===== src/rtl/ir_stream_tx_pkg.sv =====
// ---------------------------------------------------------------------------
// ir_stream_tx_pkg
// Shared definitions for the instruction-load transmit link.
//   TX_DATA_WIDTH : instruction / bus word width
//   tx_state_t    : 3-bit FSM state encoding, TX_IDLE..TX_FIN
//   cnt_width()   : counter width able to hold values 0..n-1 (at least 1 bit)
// ---------------------------------------------------------------------------
package ir_stream_tx_pkg;

    localparam int TX_DATA_WIDTH = 16;

    typedef enum logic [2:0] {
        TX_IDLE = 3'd0,
        TX_INIT = 3'd1,
        TX_HOLD = 3'd2,
        TX_SEP  = 3'd3,
        TX_UNDR = 3'd4,
        TX_FIN  = 3'd5
    } tx_state_t;

    function automatic int cnt_width(input int n);
        return ($clog2(n) < 1) ? 1 : $clog2(n);
    endfunction

endpackage


===== src/rtl/ir_stream_tx_fifo.sv =====
// ---------------------------------------------------------------------------
// ir_tx_fifo
// Synchronous FIFO buffering {last, word} entries for the transmitter.
//   clk, rst_n : clock, synchronous active-low reset (empties the FIFO)
//   push, din  : write din when push is high and the FIFO is not full
//   pop, dout  : dout is the head entry (show-ahead); pop advances it
//   full/empty : occupancy flags derived from the read/write pointers
// Pointers carry one extra bit so full and empty can be told apart when
// the address bits are equal.
// ---------------------------------------------------------------------------
module ir_tx_fifo #(
    parameter int WIDTH = 17,
    parameter int DEPTH = 4
) (
    input  logic             clk,
    input  logic             rst_n,
    input  logic             push,
    input  logic             pop,
    input  logic [WIDTH-1:0] din,
    output logic [WIDTH-1:0] dout,
    output logic             full,
    output logic             empty
);

    localparam int AW = $clog2(DEPTH);

    logic [AW:0]      r_wr_ptr;
    logic [AW:0]      r_rd_ptr;
    logic [WIDTH-1:0] r_mem [DEPTH];

    logic w_do_push;
    logic w_do_pop;

    assign w_do_push = push && !full;
    assign w_do_pop  = pop && !empty;

    assign empty = (r_wr_ptr == r_rd_ptr);
    assign full  = (r_wr_ptr[AW] != r_rd_ptr[AW]) &&
                   (r_wr_ptr[AW-1:0] == r_rd_ptr[AW-1:0]);
    assign dout  = r_mem[r_rd_ptr[AW-1:0]];

    always_ff @(posedge clk) begin
        if (!rst_n) begin
            r_wr_ptr <= '0;
            r_rd_ptr <= '0;
        end else begin
            if (w_do_push) r_wr_ptr <= r_wr_ptr + 1'b1;
            if (w_do_pop)  r_rd_ptr <= r_rd_ptr + 1'b1;
        end
    end

    // Storage needs no reset: entries are only visible once written.
    always_ff @(posedge clk) begin
        if (w_do_push) r_mem[r_wr_ptr[AW-1:0]] <= din;
    end

endmodule


===== src/rtl/ir_stream_tx.sv =====
// ---------------------------------------------------------------------------
// ir_stream_tx
// Transmit side of the instruction-load link. Buffers instruction words and
// drives them to the decoder so its two-stage capture (l1 == l2) loads each
// word exactly once, while nothing else on the bus is ever stable.
//   clk, rst_n      : clock, synchronous active-low reset
//   s_valid, s_ready: input stream handshake
//   s_data, s_last  : instruction word and end-of-burst marker
//   init_out        : decoder init_signal (high from INIT until FIN)
//   data_out        : decoder data_in, registered
//   busy            : high in every state except IDLE
//   done            : one-clock pulse in FIN after the last word's hold
//   dbg_state       : current FSM state
//
// Handshake: a word transfers on every rising clk edge where s_valid and
// s_ready are both high. s_ready is !fifo_full and depends only on
// registered state. A source seeing s_ready low must keep s_valid and the
// payload stable until the transfer happens.
// ---------------------------------------------------------------------------
module ir_stream_tx
    import ir_stream_tx_pkg::*;
#(
    parameter int DATA_WIDTH  = TX_DATA_WIDTH,
    parameter int HOLD_CYCLES = 3,
    parameter int INIT_CYCLES = 2,
    parameter int FIFO_DEPTH  = 4
) (
    input  logic                  clk,
    input  logic                  rst_n,
    input  logic                  s_valid,
    output logic                  s_ready,
    input  logic [DATA_WIDTH-1:0] s_data,
    input  logic                  s_last,
    output logic                  init_out,
    output logic [DATA_WIDTH-1:0] data_out,
    output logic                  busy,
    output logic                  done,
    output tx_state_t             dbg_state
);

    localparam int CNT_W = cnt_width((HOLD_CYCLES > INIT_CYCLES) ? HOLD_CYCLES : INIT_CYCLES);
    localparam logic [CNT_W-1:0] INIT_LOAD = CNT_W'(INIT_CYCLES - 1);
    localparam logic [CNT_W-1:0] HOLD_LOAD = CNT_W'(HOLD_CYCLES - 1);

    tx_state_t             r_state;
    logic [CNT_W-1:0]      r_cnt;
    logic [DATA_WIDTH-1:0] r_word;
    logic                  r_last;
    logic                  r_init;
    logic [DATA_WIDTH-1:0] r_data;
    logic                  r_busy;
    logic                  r_done;

    logic                  w_push;
    logic                  w_pop;
    logic                  w_full;
    logic                  w_empty;
    logic [DATA_WIDTH:0]   w_dout;

    assign w_push = s_valid && !w_full;

    // The FSM takes the head word at the end of INIT, at the end of every
    // separator, and on the first underrun clock with data available.
    assign w_pop = !w_empty &&
                   (((r_state == TX_INIT) && (r_cnt == '0)) ||
                    (r_state == TX_SEP) ||
                    (r_state == TX_UNDR));

    ir_tx_fifo #(
        .WIDTH (DATA_WIDTH + 1),
        .DEPTH (FIFO_DEPTH)
    ) u_fifo (
        .clk   (clk),
        .rst_n (rst_n),
        .push  (w_push),
        .pop   (w_pop),
        .din   ({s_last, s_data}),
        .dout  (w_dout),
        .full  (w_full),
        .empty (w_empty)
    );

    always_ff @(posedge clk) begin
        if (!rst_n) begin
            r_state <= TX_IDLE;
            r_cnt   <= '0;
            r_word  <= '0;
            r_last  <= 1'b0;
            r_init  <= 1'b0;
            r_data  <= '0;
            r_busy  <= 1'b0;
            r_done  <= 1'b0;
        end else begin
            r_done <= 1'b0;
            case (r_state)
                TX_IDLE: begin
                    if (!w_empty) begin
                        r_state <= TX_INIT;
                        r_cnt   <= INIT_LOAD;
                        r_init  <= 1'b1;
                        r_data  <= '0;
                        r_busy  <= 1'b1;
                    end
                end
                TX_INIT: begin
                    if (r_cnt != '0) begin
                        r_cnt <= r_cnt - 1'b1;
                    end else if (w_pop) begin
                        r_state <= TX_HOLD;
                        r_cnt   <= HOLD_LOAD;
                        r_word  <= w_dout[DATA_WIDTH-1:0];
                        r_last  <= w_dout[DATA_WIDTH];
                        r_data  <= w_dout[DATA_WIDTH-1:0];
                    end
                end
                TX_HOLD: begin
                    if (r_cnt != '0) begin
                        r_cnt <= r_cnt - 1'b1;
                    end else if (r_last) begin
                        r_state <= TX_FIN;
                        r_init  <= 1'b0;
                        r_data  <= '0;
                        r_done  <= 1'b1;
                    end else begin
                        // Inverted word breaks l1 == l2 even for repeated words.
                        r_state <= TX_SEP;
                        r_data  <= ~r_word;
                    end
                end
                TX_SEP: begin
                    if (w_pop) begin
                        r_state <= TX_HOLD;
                        r_cnt   <= HOLD_LOAD;
                        r_word  <= w_dout[DATA_WIDTH-1:0];
                        r_last  <= w_dout[DATA_WIDTH];
                        r_data  <= w_dout[DATA_WIDTH-1:0];
                    end else begin
                        // SEP drove ~w, so the underrun toggle starts on w.
                        r_state <= TX_UNDR;
                        r_data  <= r_word;
                    end
                end
                TX_UNDR: begin
                    if (w_pop) begin
                        r_state <= TX_HOLD;
                        r_cnt   <= HOLD_LOAD;
                        r_word  <= w_dout[DATA_WIDTH-1:0];
                        r_last  <= w_dout[DATA_WIDTH];
                        r_data  <= w_dout[DATA_WIDTH-1:0];
                    end else begin
                        r_data <= ~r_data;
                    end
                end
                TX_FIN: begin
                    r_state <= TX_IDLE;
                    r_busy  <= 1'b0;
                end
                default: begin
                    r_state <= TX_IDLE;
                    r_init  <= 1'b0;
                    r_data  <= '0;
                    r_busy  <= 1'b0;
                end
            endcase
        end
    end

    assign s_ready   = !w_full;
    assign init_out  = r_init;
    assign data_out  = r_data;
    assign busy      = r_busy;
    assign done      = r_done;
    assign dbg_state = r_state;

endmodule


===== config.mk =====
export PLATFORM = ihp-sg13g2
export DESIGN_NAME = ir_stream_tx
export DESIGN_NICKNAME = d
export VERILOG_FILES = /design/src/rtl/ir_stream_tx_pkg.sv /design/src/rtl/ir_stream_tx_fifo.sv /design/src/rtl/ir_stream_tx.sv
export SDC_FILE = /design/constraint.sdc
export NUM_CORES = 1
export LEC_CHECK = 0
export ABC_AREA = 0
export BUFFER_PORTS_ARGS = -buffer_cell sg13g2_buf_2
export CORE_UTILIZATION = 60
export DETAILED_ROUTE_END_ITERATION = 10
export GPL_TIMING_DRIVEN = 0
export PLACE_DENSITY_LB_ADDON = 0.25
export SLEW_MARGIN = 20
export SYNTH_ARGS = -nofsm -noshare
export SYNTH_HDL_FRONTEND = slang
export SYNTH_SLANG_ARGS = --single-unit

===== constraint.sdc =====
create_clock -name clk -period 1.5 [get_ports clk]
set_input_delay 0.075 -clock clk [delete_from_list [all_inputs] [get_ports clk]]
set_output_delay 0.075 -clock clk [all_outputs]
set_load 0.01 [all_outputs]

===== ihp-sg13g2_excerpts/config.mk =====
# Excerpt of ihp-sg13g2/config.mk
# A value set with ?= is a default, which the design's own settings replace.
export DONT_USE_CELLS += \
sg13g2_lgcp_1 \
sg13g2_sighold \
sg13g2_slgcp_1 \
sg13g2_dfrbp_2
export CORE_MARGIN ?= 17.5
export PLACE_DENSITY ?= 0.65
export MIN_ROUTING_LAYER    ?= Metal2
export MAX_ROUTING_LAYER    ?= Metal5

===== ihp-sg13g2_excerpts/tech.lef =====
# Excerpt of ihp-sg13g2/lef/sg13g2_tech.lef
LAYER Metal1
  TYPE ROUTING ;
  DIRECTION HORIZONTAL ;
  PITCH 0.42 ;
  WIDTH 0.16 ;
END Metal1
LAYER Metal2
  TYPE ROUTING ;
  DIRECTION VERTICAL ;
  PITCH 0.48 ;
  WIDTH 0.20 ;
END Metal2
LAYER Metal3
  TYPE ROUTING ;
  DIRECTION HORIZONTAL ;
  PITCH 0.42 ;
  WIDTH 0.20 ;
END Metal3
LAYER Metal4
  TYPE ROUTING ;
  DIRECTION VERTICAL ;
  PITCH 0.48 ;
  WIDTH 0.20 ;
END Metal4
LAYER Metal5
  TYPE ROUTING ;
  DIRECTION HORIZONTAL ;
  PITCH 0.42 ;
  WIDTH 0.20 ;
END Metal5
# Excerpt of ihp-sg13g2/lef/sg13g2_stdcell.lef
SITE CoreSite
  CLASS CORE ;
  SIZE 0.48 BY 3.78 ;
END CoreSite

===== ihp-sg13g2_excerpts/setRC.tcl =====
# Excerpt of ihp-sg13g2/setRC.tcl
# Resistance in kohm and capacitance in pF, per um of wire. Final timing uses extracted values instead.
set_layer_rc -layer Metal2 -resistance 2.53519E-03 -capacitance 1.69121E-04
set_layer_rc -layer Metal3 -resistance 1.54329E-03 -capacitance 1.82832E-04
set_layer_rc -layer Metal4 -resistance 6.31424E-04 -capacitance 1.66454E-04
set_layer_rc -layer Metal5 -resistance 6.84051E-04 -capacitance 8.57431E-05
set_wire_rc -signal -resistance 2.07259E-03 -capacitance 1.73072E-04
set_wire_rc -clock -resistance 2.48603E-03 -capacitance 1.44812E-04

===== ihp-sg13g2_excerpts/cells.lib =====
/* Parts of the Liberty data used for synthesis and timing (excerpt, values as in the source).
   Cells: for some kinds of gate, the type with the most instances after synthesis (run 1). Some
   cells of the worst setup path after layout (run 1) are included. Delay tables are given for some
   arcs of that path, cut to the rows and columns near its slews and loads. Where several tables fit
   an arc's edges, the slowest sets its delay; tables that set no delay on this path are left out.
   The other tables are samples, cut to their first index points. Everything else is left out. */
/* ihp-sg13g2/lib/sg13g2_stdcell_typ_1p20V_25C.lib */
library (sg13g2_stdcell_typ_1p20V_25C) {
  delay_model : table_lookup;
  capacitive_load_unit (1,pf);
  leakage_power_unit : "1pW";
  time_unit : "1ns";
  voltage_unit : "1V";
  nom_temperature : 25;
  nom_voltage : 1.2;
  operating_conditions (sg13g2_stdcell_typ_1p20V_25C) {
    process : 1;
    temperature : 25;
    voltage : 1.2;
  }
  power_lut_template (POWER_7x7ds1) {
    variable_1 : input_transition_time;
    variable_2 : total_output_net_capacitance;
  }
  lu_table_template (TIMING_DELAY_7x7ds1) {
    variable_1 : input_net_transition;
    variable_2 : total_output_net_capacitance;
  }
  power_lut_template (passive_POWER_7x1ds1) {
    variable_1 : input_transition_time;
  }
  cell (sg13g2_buf_8) {
    area : 23.5872;
    pin (X) {
      direction : "output";
      function : "A";
      max_capacitance : 2.4;
      timing () {
        related_pin : "A";
        timing_sense : positive_unate;
        timing_type : combinational;
        cell_rise (TIMING_DELAY_7x7ds1) {
          index_1 ("0.0966, 0.174, 0.3294");
          index_2 ("0.001, 0.1872");
          values ( \
            "0.0936785, 0.167695", \
            "0.118276, 0.194256", \
            "0.153844, 0.234287" \
          );
        }
      }
    }
    pin (A) {
      direction : "input";
      capacitance : 0.00856578;
    }
  }
  cell (sg13g2_dfrbpq_1) {
    area : 48.9888;
    cell_leakage_power : 510.516;
    pin (Q) {
      direction : "output";
      function : "IQ";
      max_capacitance : 0.3;
      timing () {
        related_pin : "CLK";
        timing_sense : non_unate;
        timing_type : rising_edge;
        cell_fall (TIMING_DELAY_7x7ds1) {
          index_1 ("0.0186, 0.0966, 0.174");
          index_2 ("0.001, 0.0234, 0.039");
          values ( \
            "0.154285, 0.209118, 0.243731", \
            "0.191894, 0.246853, 0.281603", \
            "0.217177, 0.272107, 0.306819" \
          );
        }
      }
    }
    pin (CLK) {
      direction : "input";
      capacitance : 0.00276968;
      internal_power () {
        rise_power (passive_POWER_7x1ds1) {
          index_1 ("0.0186, 0.0966, 0.174");
          values ( \
            "0.0110468, 0.0106605, 0.0106869" \
          );
        }
      }
    }
    pin (D) {
      direction : "input";
      capacitance : 0.00141962;
    }
    pin (RESET_B) {
      direction : "input";
      capacitance : 0.00508666;
    }
    ff (IQ,IQN) {
      clear : "RESET_B'";
      clocked_on : "CLK";
      next_state : "D";
    }
  }
  cell (sg13g2_mux2_1) {
    area : 18.144;
    cell_leakage_power : 246.339;
    pin (X) {
      direction : "output";
      function : "(!S*A0)+(S*A1)";
      max_capacitance : 0.3;
      internal_power () {
        related_pin : "S";
        rise_power (POWER_7x7ds1) {
          index_1 ("0.0186, 0.0966, 0.174");
          index_2 ("0.001, 0.0234, 0.039");
          values ( \
            "0.00907677, 0.00945737, 0.00948487", \
            "0.00898543, 0.00934673, 0.00940513", \
            "0.00895423, 0.00924473, 0.00930633" \
          );
        }
      }
    }
    pin (A0) {
      direction : "input";
      capacitance : 0.00278055;
    }
    pin (A1) {
      direction : "input";
      capacitance : 0.00288461;
    }
    pin (S) {
      direction : "input";
      capacitance : 0.00505031;
    }
  }
  cell (sg13g2_nor2_1) {
    area : 7.2576;
    cell_leakage_power : 82.9235;
    pin (Y) {
      direction : "output";
      function : "!(A+B)";
      max_capacitance : 0.3;
      timing () {
        related_pin : "B";
        timing_sense : negative_unate;
        timing_type : combinational;
        cell_fall (TIMING_DELAY_7x7ds1) {
          index_1 ("0.174, 0.3294");
          index_2 ("0.001, 0.0234");
          values ( \
            "0.0545436, 0.154157", \
            "0.0688692, 0.205559" \
          );
        }
      }
    }
    pin (A) {
      direction : "input";
      capacitance : 0.00304068;
    }
    pin (B) {
      direction : "input";
      capacitance : 0.00291906;
    }
  }
  cell (sg13g2_o21ai_1) {
    area : 9.072;
    cell_leakage_power : 126.64;
    pin (Y) {
      direction : "output";
      function : "!((A1+A2)*B1)";
      max_capacitance : 0.3;
    }
    pin (A1) {
      direction : "input";
      capacitance : 0.00337155;
    }
    pin (A2) {
      direction : "input";
      capacitance : 0.0033406;
    }
    pin (B1) {
      direction : "input";
      capacitance : 0.00320963;
    }
  }
  cell (sg13g2_xnor2_1) {
    area : 14.5152;
    pin (Y) {
      direction : "output";
      function : "!(A^B)";
      max_capacitance : 0.3;
      timing () {
        related_pin : "B";
        timing_sense : positive_unate;
        timing_type : combinational;
        when : "A";
        cell_fall (TIMING_DELAY_7x7ds1) {
          index_1 ("0.0186, 0.0966");
          index_2 ("0.001, 0.0234");
          values ( \
            "0.0719399, 0.16319", \
            "0.103958, 0.197621" \
          );
        }
      }
    }
    pin (A) {
      direction : "input";
      capacitance : 0.00562179;
    }
    pin (B) {
      direction : "input";
      capacitance : 0.00508831;
    }
  }
}

* Word-level counts from Yosys, hierarchy flattened
Memories as Yosys holds them, arrays and structs flattened. A register that Yosys moved wholly into a read port is not among the register bits.
Cells that the tools add are included.
** Storage, ports and cells
- Input port bits :: 20
- Bits in writable memories :: 68
- Output and inout bits :: 23
- Memories :: 1
- Flip-flop bits (word level) :: 47
- Latch bits :: 0
- Bits in read-only memories :: 0
- Word-level logic and storage cells :: 95
** Memories
- u_fifo.r_mem :: depth 4, width 17, rd ports 1, clocked after Yosys merged registers in 1, wr ports 1, RTL line ir_stream_tx_fifo.sv:29 : logic [WIDTH-1:0] r_mem [DEPTH];
** Operators by class
- Div/mod/pow operators :: 0
- Shift operators :: 0
- $mul :: 0
- Add/subtract/negate cells :: 3
- Bitwise gates (word level) :: 7
- Mux-type cells :: 35
- $lt $le $gt $ge :: 0
- Reduce and logical (&&, ||, !) cells :: 25
- Equality and inequality tests :: 14
** Operators by type and width (count)
- 16-bit 2-to-1 mux :: 8
- 16-bit case mux with 6 select lines :: 1
- 16-bit inverter :: 2
- 16-bit case mux with 2 select lines :: 1
- 3-bit 2-to-1 mux :: 6
- 3-bit case mux with 5 select lines :: 1
- 2-bit 2-to-1 mux :: 6
- 2-bit != test (second input constant) :: 5
- 1-bit 2-to-1 mux :: 8
- 2-bit case mux with 4 select lines :: 1
- 4-bit OR reduction :: 2
- 3-bit by 1-bit adder with 3-bit output (second input constant) :: 2
- 3-bit by 2-bit == test with 1-bit output (second input constant) :: 2
- 3-bit == test (second input constant) :: 2
- 1-bit logical AND :: 6
- 3-bit AND reduction :: 2
- 1-bit inverter :: 5
- 5-bit AND reduction :: 1
- 1-bit case mux with 2 select lines :: 2
- 2-bit AND reduction :: 2
- 4-bit AND reduction :: 1
- 2-bit nonzero test :: 2
- 4-bit nonzero test :: 1
- 3-bit by 1-bit == test with 1-bit output (second input constant) :: 1
- 12 further kinds :: 14

* Logic depth before layout (Yosys ltp)
Gate-level depths: netlist (run 1).
- Word-level depth :: 8
- Depth in mapped cells :: 10
- Mapped depth without buffers :: 6

* Cells and area by module
From an unflattened synthesis (run 1), not the netlist that was laid out.
** Unflattened totals
- Cell total of the unflattened synthesis :: 568
- Area, all modules :: 11252.6 µm²
** Modules (own cells, without submodules)
- ir_tx_fifo :: times used 1, area an instance 6116.3 µm², cells each 207
- ir_stream_tx :: times used 1, area an instance 5136.3 µm², cells each 361

* Worst setup path after synthesis (run 1)
OpenSTA, ideal clock, no wires.
- Path type :: register to register
- Start :: register r_state[1], in the netlist dbg_state[1]
- End :: register r_data[10], in the netlist data_out[10]
- Arrival time :: 1.162 ns
- Cell stages (with the launch flop) :: 9
- Buffers on the path :: 2
- Slack :: 0.215 ns
- Required time :: 1.378 ns
- Period minus slack after synthesis :: 1.285 ns
- Cells stage by stage :: dfrbpq_1 -> buf_4 -> inv_2 -> a21o_1 -> a21oi_2 -> buf_8 -> mux2_1 -> a221oi_1 -> nor2_1
** Between the ends
- Cells in the longest elaborated chain, start to end :: 7
- Elaborated cells on any way between the ends :: 19
- Classes of those cells :: eq/ne: 9; mux: 3; bitwise: 1; reduce/logical: 6
** RTL lines
- start: declaration :: RTL line ir_stream_tx.sv:45 : tx_state_t r_state;
- start signal: assignment :: RTL line ir_stream_tx.sv:85 : r_state <= TX_IDLE;
- start signal: assignment :: RTL line ir_stream_tx.sv:98 : r_state <= TX_INIT;
- start signal: assignment :: RTL line ir_stream_tx.sv:109 : r_state <= TX_HOLD;
- 3-bit by 1-bit == test with 1-bit output :: RTL line ir_stream_tx.sv:65, ir_stream_tx.sv:95
- 1-bit logical AND :: RTL line ir_stream_tx.sv:65 : (((r_state == TX_INIT) && (r_cnt == '0)) ||
- 1-bit logical OR :: RTL line ir_stream_tx.sv:65
- 1-bit logical OR :: RTL line ir_stream_tx.sv:66 : (r_state == TX_SEP) ||
- 1-bit logical AND :: RTL line ir_stream_tx.sv:64 : assign w_pop = !w_empty &&
- 16-bit 2-to-1 mux (tied with other cells) :: RTL line ir_stream_tx.sv:144 : if (w_pop) begin
- 16-bit case mux with 6 select lines / 5-bit AND reduction (equally long branches)
- end signal: assignment :: RTL line ir_stream_tx.sv:140 : r_data <= r_word;
- end signal: assignment :: RTL line ir_stream_tx.sv:149 : r_data <= w_dout[DATA_WIDTH-1:0];
- end signal: assignment :: RTL line ir_stream_tx.sv:151 : r_data <= ~r_data;
- end: declaration :: RTL line ir_stream_tx.sv:50 : logic [DATA_WIDTH-1:0] r_data;
Several ways; a longest one is shown, not always the timed one.
A chain may end at the register's enable or synchronous reset.

* Worst setup path after layout (run 1)
- Start :: register u_fifo.r_rd_ptr[1]
- End :: register r_data[12], in the netlist data_out[12]
** Between the ends
- Cells in the longest elaborated chain, start to end :: 5
- Elaborated cells on any way between the ends :: 9
- Classes of those cells :: eq/ne: 3; mux: 3; reduce/logical: 3
** RTL lines
- start: declaration :: RTL line ir_stream_tx_fifo.sv:28 : logic [AW:0] r_rd_ptr;
- start signal: assignment :: RTL line ir_stream_tx_fifo.sv:48 : if (w_do_pop) r_rd_ptr <= r_rd_ptr + 1'b1;
- 3-bit == test * :: RTL line ir_stream_tx_fifo.sv:37 : assign empty = (r_wr_ptr == r_rd_ptr);
- 1-bit zero test :: RTL line ir_stream_tx.sv:64
- 1-bit logical AND :: RTL line ir_stream_tx.sv:64
- 16-bit 2-to-1 mux (tied with other cells) :: RTL line ir_stream_tx.sv:144
- 16-bit case mux with 6 select lines / 5-bit AND reduction (equally long branches)
Mark *: on every way between the ends. The rest lies on a longest branch, timed or not.

* The excerpt's cells in the synthesized netlist (run 1)
** Instances and area
- mux2_1 :: count 133, area of all instances 2413.2 µm²
- dfrbpq_1 :: count 117, area of all instances 5731.7 µm²
- o21ai_1 :: count 47, area of all instances 426.4 µm²
- nor2_1 :: count 31, area of all instances 225.0 µm²
- buf_8 :: count 10, area of all instances 235.9 µm²
- xnor2_1 :: count 6, area of all instances 87.1 µm²
- types not in the excerpt (28) :: count 194, area of all instances 2022.3 µm²
- total :: count 538, area of all instances 11141.5 µm²

* Worst setup path after layout (run 1), arc by arc
With extracted wires. A load is pins plus wire; the timer also models wire resistance, so a delay can differ from the table's value at that load.
** Start of the path
- Path type :: register to register
- Launch clock arrival :: 0.4317 ns
** Arcs
- dfrbpq_1 :: pins CLK -> Q, edges rise -> fall, wire delay to the input 0.0000 ns, input transition 0.0353 ns, load capacitance 0.0180 pF, cell delay 0.2039 ns, arrival at the output 0.6355 ns
- xnor2_1 :: pins B -> Y, edges fall -> fall, wire delay to the input 0.0001 ns, input transition 0.0630 ns, load capacitance 0.0072 pF, cell delay 0.1157 ns, arrival at the output 0.7513 ns
- buf_2 :: pins A -> X, edges fall -> fall, wire delay to the input 0.0000 ns, input transition 0.0628 ns, load capacitance 0.0121 pF, cell delay 0.0966 ns, arrival at the output 0.8480 ns
- and3_1 :: pins C -> X, edges fall -> fall, wire delay to the input 0.0002 ns, input transition 0.0319 ns, load capacitance 0.0153 pF, cell delay 0.1130 ns, arrival at the output 0.9612 ns
- buf_8 :: pins A -> X, edges fall -> fall, wire delay to the input 0.0004 ns, input transition 0.0579 ns, load capacitance 0.0366 pF, cell delay 0.0941 ns, arrival at the output 1.0556 ns
- a21oi_2 :: pins B1 -> Y, edges fall -> rise, wire delay to the input 0.0010 ns, input transition 0.0295 ns, load capacitance 0.0288 pF, cell delay 0.1274 ns, arrival at the output 1.1840 ns
- buf_8 :: pins A -> X, edges rise -> rise, wire delay to the input 0.0003 ns, input transition 0.1403 ns, load capacitance 0.0442 pF, cell delay 0.1247 ns, arrival at the output 1.3091 ns
- buf_16 :: pins A -> X, edges rise -> rise, wire delay to the input 0.0006 ns, input transition 0.0390 ns, load capacitance 0.0771 pF, cell delay 0.0806 ns, arrival at the output 1.3902 ns
- mux2_1 :: pins S -> X, edges rise -> fall, wire delay to the input 0.0005 ns, input transition 0.0326 ns, load capacitance 0.0095 pF, cell delay 0.1696 ns, arrival at the output 1.5603 ns
- a221oi_1 :: pins A2 -> Y, edges fall -> rise, wire delay to the input 0.0001 ns, input transition 0.0526 ns, load capacitance 0.0107 pF, cell delay 0.2186 ns, arrival at the output 1.7790 ns
- nor2_1 :: pins B -> Y, edges rise -> fall, wire delay to the input 0.0002 ns, input transition 0.1954 ns, load capacitance 0.0026 pF, cell delay 0.0641 ns, arrival at the output 1.8432 ns
** End of the path
- Arrival time :: 1.8432 ns
- Required time :: 1.8089 ns
- Slack :: -0.0343 ns

==> results of run 1 <==
-- area by class of cell --
class | instances | area [um2]
clock buffer | 49 | 856
clock inverter | 11 | 59.9
inverter | 6 | 39.9
fill | 611 | 3510
timing repair buffer | 134 | 1540
multi-input combinational | 368 | 4780
sequential | 117 | 5740
tie | 117 | 849
buffer | 42 | 588
-- per-layer routing --
| metal | track usage | vias up | share of wire |
|---|---|---|---|
| Metal3 | 0.169 | 374 | 0.40 |
| Metal5 | 0 | - | 0.0024 |
| Metal1 | - | 2535 | - |
| Metal2 | 0.285 | 2560 | 0.51 |
| Metal4 | 0.0110 | 8 | 0.088 |
-- cell families after synthesis --
| logic type | share of synthesized area |
|---|---|
| compound gates | 0.0916 |
| other cells | 0.000651 |
| flops | 0.514 |
| xor+xnor | 0.0117 |
| mux | 0.220 |
| buf+inv | 0.0570 |
| simple gates | 0.105 |
-- sequential cells by signal (all words and copies together) (netlist names), named ones only --
name             cells
busy                 1
data_out            16
dbg_state            3
done                 1
init_out             1
r_cnt                2
r_last               1
r_word              16
u_fifo.r_mem        68
u_fifo.r_rd_ptr      3
u_fifo.r_wr_ptr      3
-- what timing repair did --
action | in CTS | in global routing
resized for setup | 45 | 36
hold buffers | 19 | 0
hold endpoints to repair | 72 | 0
pin swaps | 18 | 29
setup buffers | 15 | 24
setup endpoints to repair | 86 | 56
-- worst paths after layout --
path / start / to / slack [ns] / depth (start not counted)
max reg2reg: u_fifo.r_rd_ptr[1] / data_out[12] / -0.03 / 10
min reg2reg: u_fifo.r_mem[0][4] / u_fifo.r_mem[0][4] / 0.32 / 1
max: u_fifo.r_rd_ptr[1] / data_out[12] / -0.03 / 10
min: rst_n / r_cnt[1] / 0.20 / 4
-- cell usage after synthesis, types with 5 or more instances --
master,number,area share
a21oi_1,8,0.0065
a221oi_1,18,0.023
a22oi_1,19,0.019
and2_1,18,0.015
buf_1,15,0.0098
buf_2,15,0.012
buf_4,5,0.0065
buf_8,10,0.021
dfrbpq_1,117,0.51
mux2_1,133,0.22
nand2_1,13,0.0085
nand2b_1,19,0.015
nand4_1,14,0.014
nor2_1,31,0.020
nor3_1,16,0.013
o21ai_1,47,0.038
xnor2_1,6,0.0078
-- worst max-delay path, stage by stage, from the launching register on --
cell and delay, ns:
dfrbpq_1 0.20, xnor2_1 0.12, buf_2 0.10, and3_1 0.11, buf_8 0.09, a21oi_2 0.13
buf_8 0.12, buf_16 0.08, mux2_1 0.17, a221oi_1 0.22, nor2_1 0.06
-- stage by stage --
step | hold WS (ns) | util | setup TNS [ns] | instances | total power, mW
final | 0.200 | 0.804 | -0.0386 | 844 | 11.9
after global routing | 0.199 | 0.804 | -0.996 | 844 | 12.3
after CTS | 0.180 | 0.787 | 0 | 824 | 11.5
after detailed placement | 0.256 | 0.702 | -23.83 | 730 | 8.72
after global placement | 0.288 | 0.688 | -0.00993 | 695 | 8.47
after floorplan | 0.204 | - | 0 | 654 | 7.80
-- power by group --
group / internal, mW / total (mW) / switching (mW)
Clock: 1.60 / 2.60 / 1.00
Combinational: 1.73 / 3.37 / 1.64
Sequential: 5.49 / 5.90 / 0.413
Total: 8.82 / 11.9 / 3.06
==> impl_metrics.env, run 1 <==
export IMPL_outcome="complete, but fails checks"
export IMPL_violations="fanout limit, setup timing"
export IMPL_critPathMaxFanout=8
export IMPL_layout_commonest_cell="mux2_1"
export IMPL_finalInstanceArea_um2=14500
export IMPL_antenna_found_initial=0
export IMPL_crit_required_ns=1.81
export IMPL_tapCellCount=0
export IMPL_ys_flop_type="dfrbpq_1"
export IMPL_syn_avg_cell_area_um2=20.7
export IMPL_area_growth_pct=29.8
export IMPL_clock_path_buffers=3
export IMPL_route_metal4_wl_mm=2.26
export IMPL_grt_pass1_vias=5299
export IMPL_ir_worst_vdd_uv=16000
export IMPL_period_needed_ns=1.53
export IMPL_cts_num_sinks=117
export IMPL_cp_arrival_ns=1.84
export IMPL_relSlewSlack=0.896
export IMPL_rows=35
export IMPL_grt_pass1_wl_mm=37.0
export IMPL_finalSetupViolations=2
export IMPL_cts_htree_levels=5
export IMPL_hp_class="in2reg"
export IMPL_metal3_wirelength_mm=10.3
export IMPL_die_y_um=171
export IMPL_clk_pin_slew_ns=0.04
export IMPL_yosysSeqAreaShare=0.514
export IMPL_drcViolationCount=0
export IMPL_n_antenna_cell=0
export IMPL_drtPass1Iterations=5
export IMPL_drv_fanout=1
export IMPL_cts_buffers=49
export IMPL_layout_common_cells="mux2_1, tiehi, dfrbpq_1"
export IMPL_wl_metal2_mm=13.0
export IMPL_tightest_slew_ns=0.260
export IMPL_io_pins=43
export IMPL_synthesis_area_um2=11100
export IMPL_gr_usage_all_layers=0.113
export IMPL_fp_coreArea_um2=18000
export IMPL_gp_congestion=0.468
export IMPL_pre_cts_ws_ns=-0.547
export IMPL_synth_warnings=1
export IMPL_endpoint_kind="register"
export IMPL_finalWorstSetupSlack_ns=-0.0343
export IMPL_p_leak_nw=347
export IMPL_drive_gt1_frac=0.204
export IMPL_die_area_um2=29300
export IMPL_clk_latency_ns=0.44
export IMPL_cts_tree="done"
export IMPL_drt_wl_total_mm=25.6
export IMPL_start_util=0.620
export IMPL_finalClockSkew_ns=0.0174
export IMPL_finalCritPeriodShare=1.02
export IMPL_vias=5477
export IMPL_crit_type="reg2reg"
export IMPL_wl_per_cell_um=30.3
export IMPL_io_buffers=41
export IMPL_rsz0062_at_grt="yes"
export IMPL_drt_iter0_drc=494
export IMPL_placed_area_um2=12600
export IMPL_nets=855
export IMPL_clockRootBuffer="buf_4"
export IMPL_finalMaxSlewViolations=0
export IMPL_ys_types=34
export IMPL_maxCapViolCount=0
export IMPL_die_width_um=171
export IMPL_fmax_mhz=652
export IMPL_critical_path_startpoint_type="register"
export IMPL_final_hold_viol_count=0
export IMPL_avgViaCountPerCell=6.49
export IMPL_syn_instance_count=538
export IMPL_overflow=0
export IMPL_synth_seq_cells=117
export IMPL_power_density_nw_per_um2=821
export IMPL_grt_max_degree=17
export IMPL_dp_hpwl_mm=16.9
export IMPL_ant_nets=0
No activity file was read; power rests on OpenSTA's default activity.
==> run 2, diff against run 1 <==
Clock period 1.5 ns to 1.6 ns, I/O delays scaled along.
==> run 2 against run 1 <==
- the flow finishes with violations (fanout limit)
- sequential power is 6.4% lower
- critical path type unchanged
- highest routed layer unchanged
- clock skew fell by 0.0068 ns
- critical endpoint is now data_out[0]
- setup slack better by 0.086 ns
- final cell count shrank 1.8%
- non-clock buffer count shrank 15
- first-iteration DRC count is 27% lower
- total power down 8.1%
- cell area fell by 1.6%
==> impl_metrics.env, run 2 (synthesized netlist as in run 1, its figures left out) <==
export IMPL_outcome="complete, but fails checks"
export IMPL_violations="fanout limit"
export IMPL_avgViaCountPerCell=6.19
export IMPL_drt_wl_total_mm=23.6
export IMPL_drive_gt1_frac=0.193
export IMPL_n_antenna_cell=0
export IMPL_tightest_slew_ns=0.250
export IMPL_grt_max_degree=17
export IMPL_largest_reg_flops=68
export IMPL_die_width_um=171
export IMPL_fmax_mhz=646
export IMPL_p_leak_nw=349
export IMPL_die_y_um=171
export IMPL_area_growth_pct=27.7
export IMPL_wl_per_cell_um=28.5
export IMPL_crit_required_ns=1.90
export IMPL_power_mw=10.9
export IMPL_critical_path_startpoint_type="register"
export IMPL_overflow=0
export IMPL_endpoint_kind="register"
export IMPL_cts_buffers=49
export IMPL_seq_area_um2=5740
export IMPL_vias=5129
export IMPL_drv_fanout=1
export IMPL_critPathMaxFanout=8
export IMPL_clk_latency_ns=0.43
export IMPL_maxCapViolCount=0
export IMPL_start_util=0.620
export IMPL_fp_coreArea_um2=18000
export IMPL_fill_cells=662
export IMPL_ff2ff_setup_slack_ns=0.05
export IMPL_cp_arrival_ns=1.85
export IMPL_hold_ws_ns=0.203
export IMPL_layout_common_cells="mux2_1, tiehi, dfrbpq_1"
export IMPL_rows=35
export IMPL_ant_nets=0
export IMPL_antenna_found_initial=0
export IMPL_cts_htree_levels=5
export IMPL_drcViolationCount=0
export IMPL_dp_hpwl_mm=16.9
export IMPL_finalSetupViolations=0
export IMPL_relSlewSlack=0.900
export IMPL_clock_path_buffers=3
export IMPL_period_needed_ns=1.55
export IMPL_drtPass1Iterations=5
export IMPL_power_density_nw_per_um2=766
export IMPL_grt_pass1_vias=5181
export IMPL_gr_usage_all_layers=0.110
export IMPL_grt_pass1_wl_mm=35.9
export IMPL_io_pins=43
export IMPL_layout_commonest_cell="mux2_1"
export IMPL_ir_worst_vdd_uv=16700
export IMPL_cts_tree="done"
export IMPL_cts_num_sinks=117
export IMPL_final_hold_viol_count=0
export IMPL_io_buffers=41
export IMPL_finalMaxSlewViolations=0
export IMPL_gp_congestion=0.468
export IMPL_nets=840
export IMPL_finalClockSkew_ns=0.0105
export IMPL_die_area_um2=29300
export IMPL_multi_input_area_um2=4770
export IMPL_crit_type="reg2reg"
export IMPL_drt_iter0_drc=359
export IMPL_finalCritPeriodShare=0.968
export IMPL_hp_class="in2reg"
export IMPL_clockRootBuffer="buf_4"
export IMPL_tapCellCount=0
export IMPL_clk_pin_slew_ns=0.04
run 2: final timing paths:
kind / start / to / cells after the start
min: rst_n / r_cnt[1] / 4
min reg2reg: u_fifo.r_mem[0][4] / u_fifo.r_mem[0][4] / 1
max reg2reg: dbg_state[1] / data_out[0] / 10
max: dbg_state[1] / data_out[0] / 10
run 2: where the power goes:
part	switching, mW	internal [mW]
registers	0.376	5.14
logic	1.45	1.52
clock network	0.918	1.50
run 2: stage by stage:
step                instance area [um2]  std cells  setup TNS (ns)  worst slack (ns)   util
CTS                               14000        814               0           0.00614  0.778
floorplan                         12000        654               0             0.315      -
detailed placement                12600        730          -15.85            -0.447  0.702
global placement                  12400        695               0            0.0901  0.688
global route                      14200        829          -0.348           -0.0492  0.792
finish                            14200        829               0            0.0512  0.792
run 2: worst max-delay path: stages, from the launching register on:
cell and delay, ns:
dfrbpq_2 0.21, buf_4 0.11, buf_8 0.09, inv_2 0.04
buf_4 0.10, a21o_1 0.12, a21oi_2 0.13, buf_1 0.13
mux2_1 0.20, a221oi_1 0.21, a21oi_1 0.10
run 2: cell type report:
cell class | instances | share of cell area
Timing Repair Buffer | 115 | 0.0926
Clock inverter | 11 | 0.00421
Clock buffer | 49 | 0.0602
Tie cell | 117 | 0.0597
Inverter | 6 | 0.00255
Multi-Input combinational cell | 368 | 0.335
Buffer | 46 | 0.0426
Sequential cell | 117 | 0.403
run 2: metal layers:
layer	track usage	vias to the layer above	wire length, um
Metal1	-	2494	-
Metal5	0	-	123
Metal4	0.0112	21	1760
Metal2	0.278	2360	12100
Metal3	0.163	254	9690
run 2: what timing repair did:
item,in CTS,in global routing
gates resized for setup,31,20
hold buffers,18,1
setup buffers,6,14
hold endpoints to repair,71,1
setup endpoints to repair,77,38
pin swaps,6,19
==> run 3, diff against run 2 <==
Settings changed: CORE_ASPECT_RATIO set to 1.4, SLEW_MARGIN 20 to 40.
==> run 3 against run 2 <==
- the flow still finishes with violations (fanout limit)
- via count rose by 0.51%
- cell area rose by 3.8%
- sequential power barely moved
- setup slack improved by 0.032 ns
- wire length rose by 0.76%
- worst hold slack got worse by 0.13 ns
- sequential cell count did not move
- utilization rose by 1.9 points
- clock power rose by 71%
- clock skew fell by 0.0072 ns
- non-clock buffer count fell by 1
- largest cell class unchanged
==> impl_metrics.env, run 3 (synthesized netlist as in run 1, its figures left out) <==
export IMPL_area_growth_pct=32.6
export IMPL_crit_required_ns=1.83
export IMPL_max_stage_delay_ns=0.18
export IMPL_crit_path_top_delay_cell="dfrbpq_1"
export IMPL_tns_ns=0
export IMPL_crit_type="reg2reg"
export IMPL_layout_commonest_cell="mux2_1"
export IMPL_finalClockSkew_ns=0.00329
export IMPL_reg2reg_from="u_fifo.r_wr_ptr[0]"
export IMPL_io_buffers=41
export IMPL_path_delay_family="buffers and inverters"
export IMPL_violations="fanout limit"
export IMPL_final_hold_viol_count=0
export IMPL_drt_iter0_drc=451
export IMPL_finalMaxSlewViolations=0
export IMPL_grt_pass1_vias=5064
export IMPL_path_cells="buf_8 > xnor2_1 > buf_1 > and3_1 > buf_8 > a221oi_1 > buf_2 > buf_4 > buf_4 > buf_4 > o21ai_1 > nor2_1"
export IMPL_power_density_nw_per_um2=850
export IMPL_clk_latency_ns=0.36
export IMPL_critical_path_depth=12
export IMPL_clockRootBuffer="buf_8"
export IMPL_finalCritPeriodShare=0.948
export IMPL_avgViaCountPerCell=6.23
export IMPL_r2r_end="data_out[11]"
export IMPL_drive_gt1_frac=0.192
export IMPL_fmax_mhz=659
export IMPL_antenna_found_initial=0
export IMPL_nets=839
export IMPL_critical_path_startpoint_type="register"
export IMPL_cts_buffers=49
export IMPL_gr_usage_all_layers=0.111
export IMPL_placed_area_um2=12600
export IMPL_maxCapViolCount=0
export IMPL_p_leak_nw=351
export IMPL_r2r_cells=12
export IMPL_drt_wl_total_mm=23.8
export IMPL_start_util=0.612
export IMPL_endpoint_kind="register"
export IMPL_finalInstanceArea_um2=14800
export IMPL_die_area_um2=29500
export IMPL_outcome="complete, but fails checks"
export IMPL_clock_path_buffers=3
export IMPL_wl_per_cell_um=28.8
export IMPL_crit_start="u_fifo.r_wr_ptr[0]"
export IMPL_ff2ff_setup_slack_ns=0.08
export IMPL_cts_htree_levels=5
export IMPL_n_antenna_cell=0
export IMPL_io_pins=43
export IMPL_ant_nets=0
export IMPL_tightest_slew_ns=0.264
export IMPL_cts_num_sinks=117
export IMPL_cts_tree="done"
export IMPL_critPathMaxFanout=8
export IMPL_seq_area_um2=5740
export IMPL_clk_pin_slew_ns=0.02
export IMPL_die_y_um=196
export IMPL_tapCellCount=0
export IMPL_overflow=0
export IMPL_drtPass1Iterations=5
export IMPL_gp_congestion=0.481
export IMPL_relSlewSlack=0.895
export IMPL_fill_cells=640
export IMPL_layout_common_cells="mux2_1, tiehi, dfrbpq_1"
export IMPL_hp_class="in2reg"
export IMPL_cp_arrival_ns=1.75
export IMPL_vias=5155
export IMPL_cp_num_buf_inv=7
export IMPL_path_common_cell="buf_4"
export IMPL_dp_hpwl_mm=16.8
export IMPL_rows=42
export IMPL_grt_max_degree=17
export IMPL_finalSetupViolations=0
export IMPL_drcViolationCount=0
export IMPL_fp_coreArea_um2=18200
export IMPL_worstSetupEndpoint="data_out[11]"
export IMPL_grt_pass1_wl_mm=36.4
export IMPL_period_needed_ns=1.52
export IMPL_multi_input_area_um2=4770
export IMPL_largest_reg_flops=68
export IMPL_drv_fanout=1
export IMPL_ir_worst_vdd_uv=8520
export IMPL_die_width_um=150
run 3: changes by cell type in the layout (fill, tap and decap cells not counted), sizes merged:
cell	previous run	this run
dlygate4sd3	19	18
run 3: worst min path at each step:
stage / slack (ns) / startpoint / cells past startpoint / to
2_1_floorplan: 0.21 / s_data[0] / 1 / u_fifo.r_mem[0][0]
3_3_place_gp: 0.29 / s_data[10] / 2 / u_fifo.r_mem[0][10]
3_5_place_dp: 0.25 / rst_n / 3 / r_cnt[1]
4_1_cts: 0.05 / s_valid / 5 / u_fifo.r_wr_ptr[0]
5_1_grt: 0.06 / s_valid / 5 / u_fifo.r_wr_ptr[0]
6_report: 0.07 / s_valid / 5 / u_fifo.r_wr_ptr[0]
run 3: per-stage QoR:
stage / instances / setup WS, ns / total power [mW] / hold WS [ns] / util
3_5_place_dp: 730 / -0.426 / 8.18 / 0.251 / 0.692
4_1_cts: 822 / 0.00547 / 12.5 / 0.0506 / 0.806
3_3_place_gp: 695 / 0.146 / 7.95 / 0.293 / 0.678
6_report: 828 / 0.0836 / 12.6 / 0.0725 / 0.811
2_1_floorplan: 654 / 0.315 / 7.31 / 0.209 / -
5_1_grt: 828 / -0.00396 / 13.0 / 0.0629 / 0.811
run 3: final cells by class:
type,count,area share
Tie cell,117,0.0575
Clock inverter,11,0.00405
Buffer,45,0.0398
Inverter,6,0.00246
Clock buffer,49,0.102
Timing Repair Buffer,115,0.0831
Multi-Input combinational cell,368,0.323
Sequential cell,117,0.388
run 3: report_power, final:
group / switching [mW] / internal, mW / total [mW]
clock: 1.16 / 2.98 / 4.13
sequential: 0.372 / 5.15 / 5.53
combinational: 1.45 / 1.45 / 2.90
run 3: worst min-delay path: cells and delay by family:
kind,cells,cell delay (ns)
xor gates and xnor gates,1,0.07
buffers and inverters,2,0.15
and+or+nand+nor,2,0.09
run 3: timing repair:
action	CTS	global route
hold endpoints to repair	69	0
setup endpoints to repair	77	41
hold buffers	18	0
pin swaps	6	6
setup buffers	14	8
resized for setup	31	15
run 3: per-layer routing:
layer,track usage,routed length (um)
Metal2,0.295,12600
Metal3,0.152,9110
Metal4,0.00973,2040
Metal5,0,67
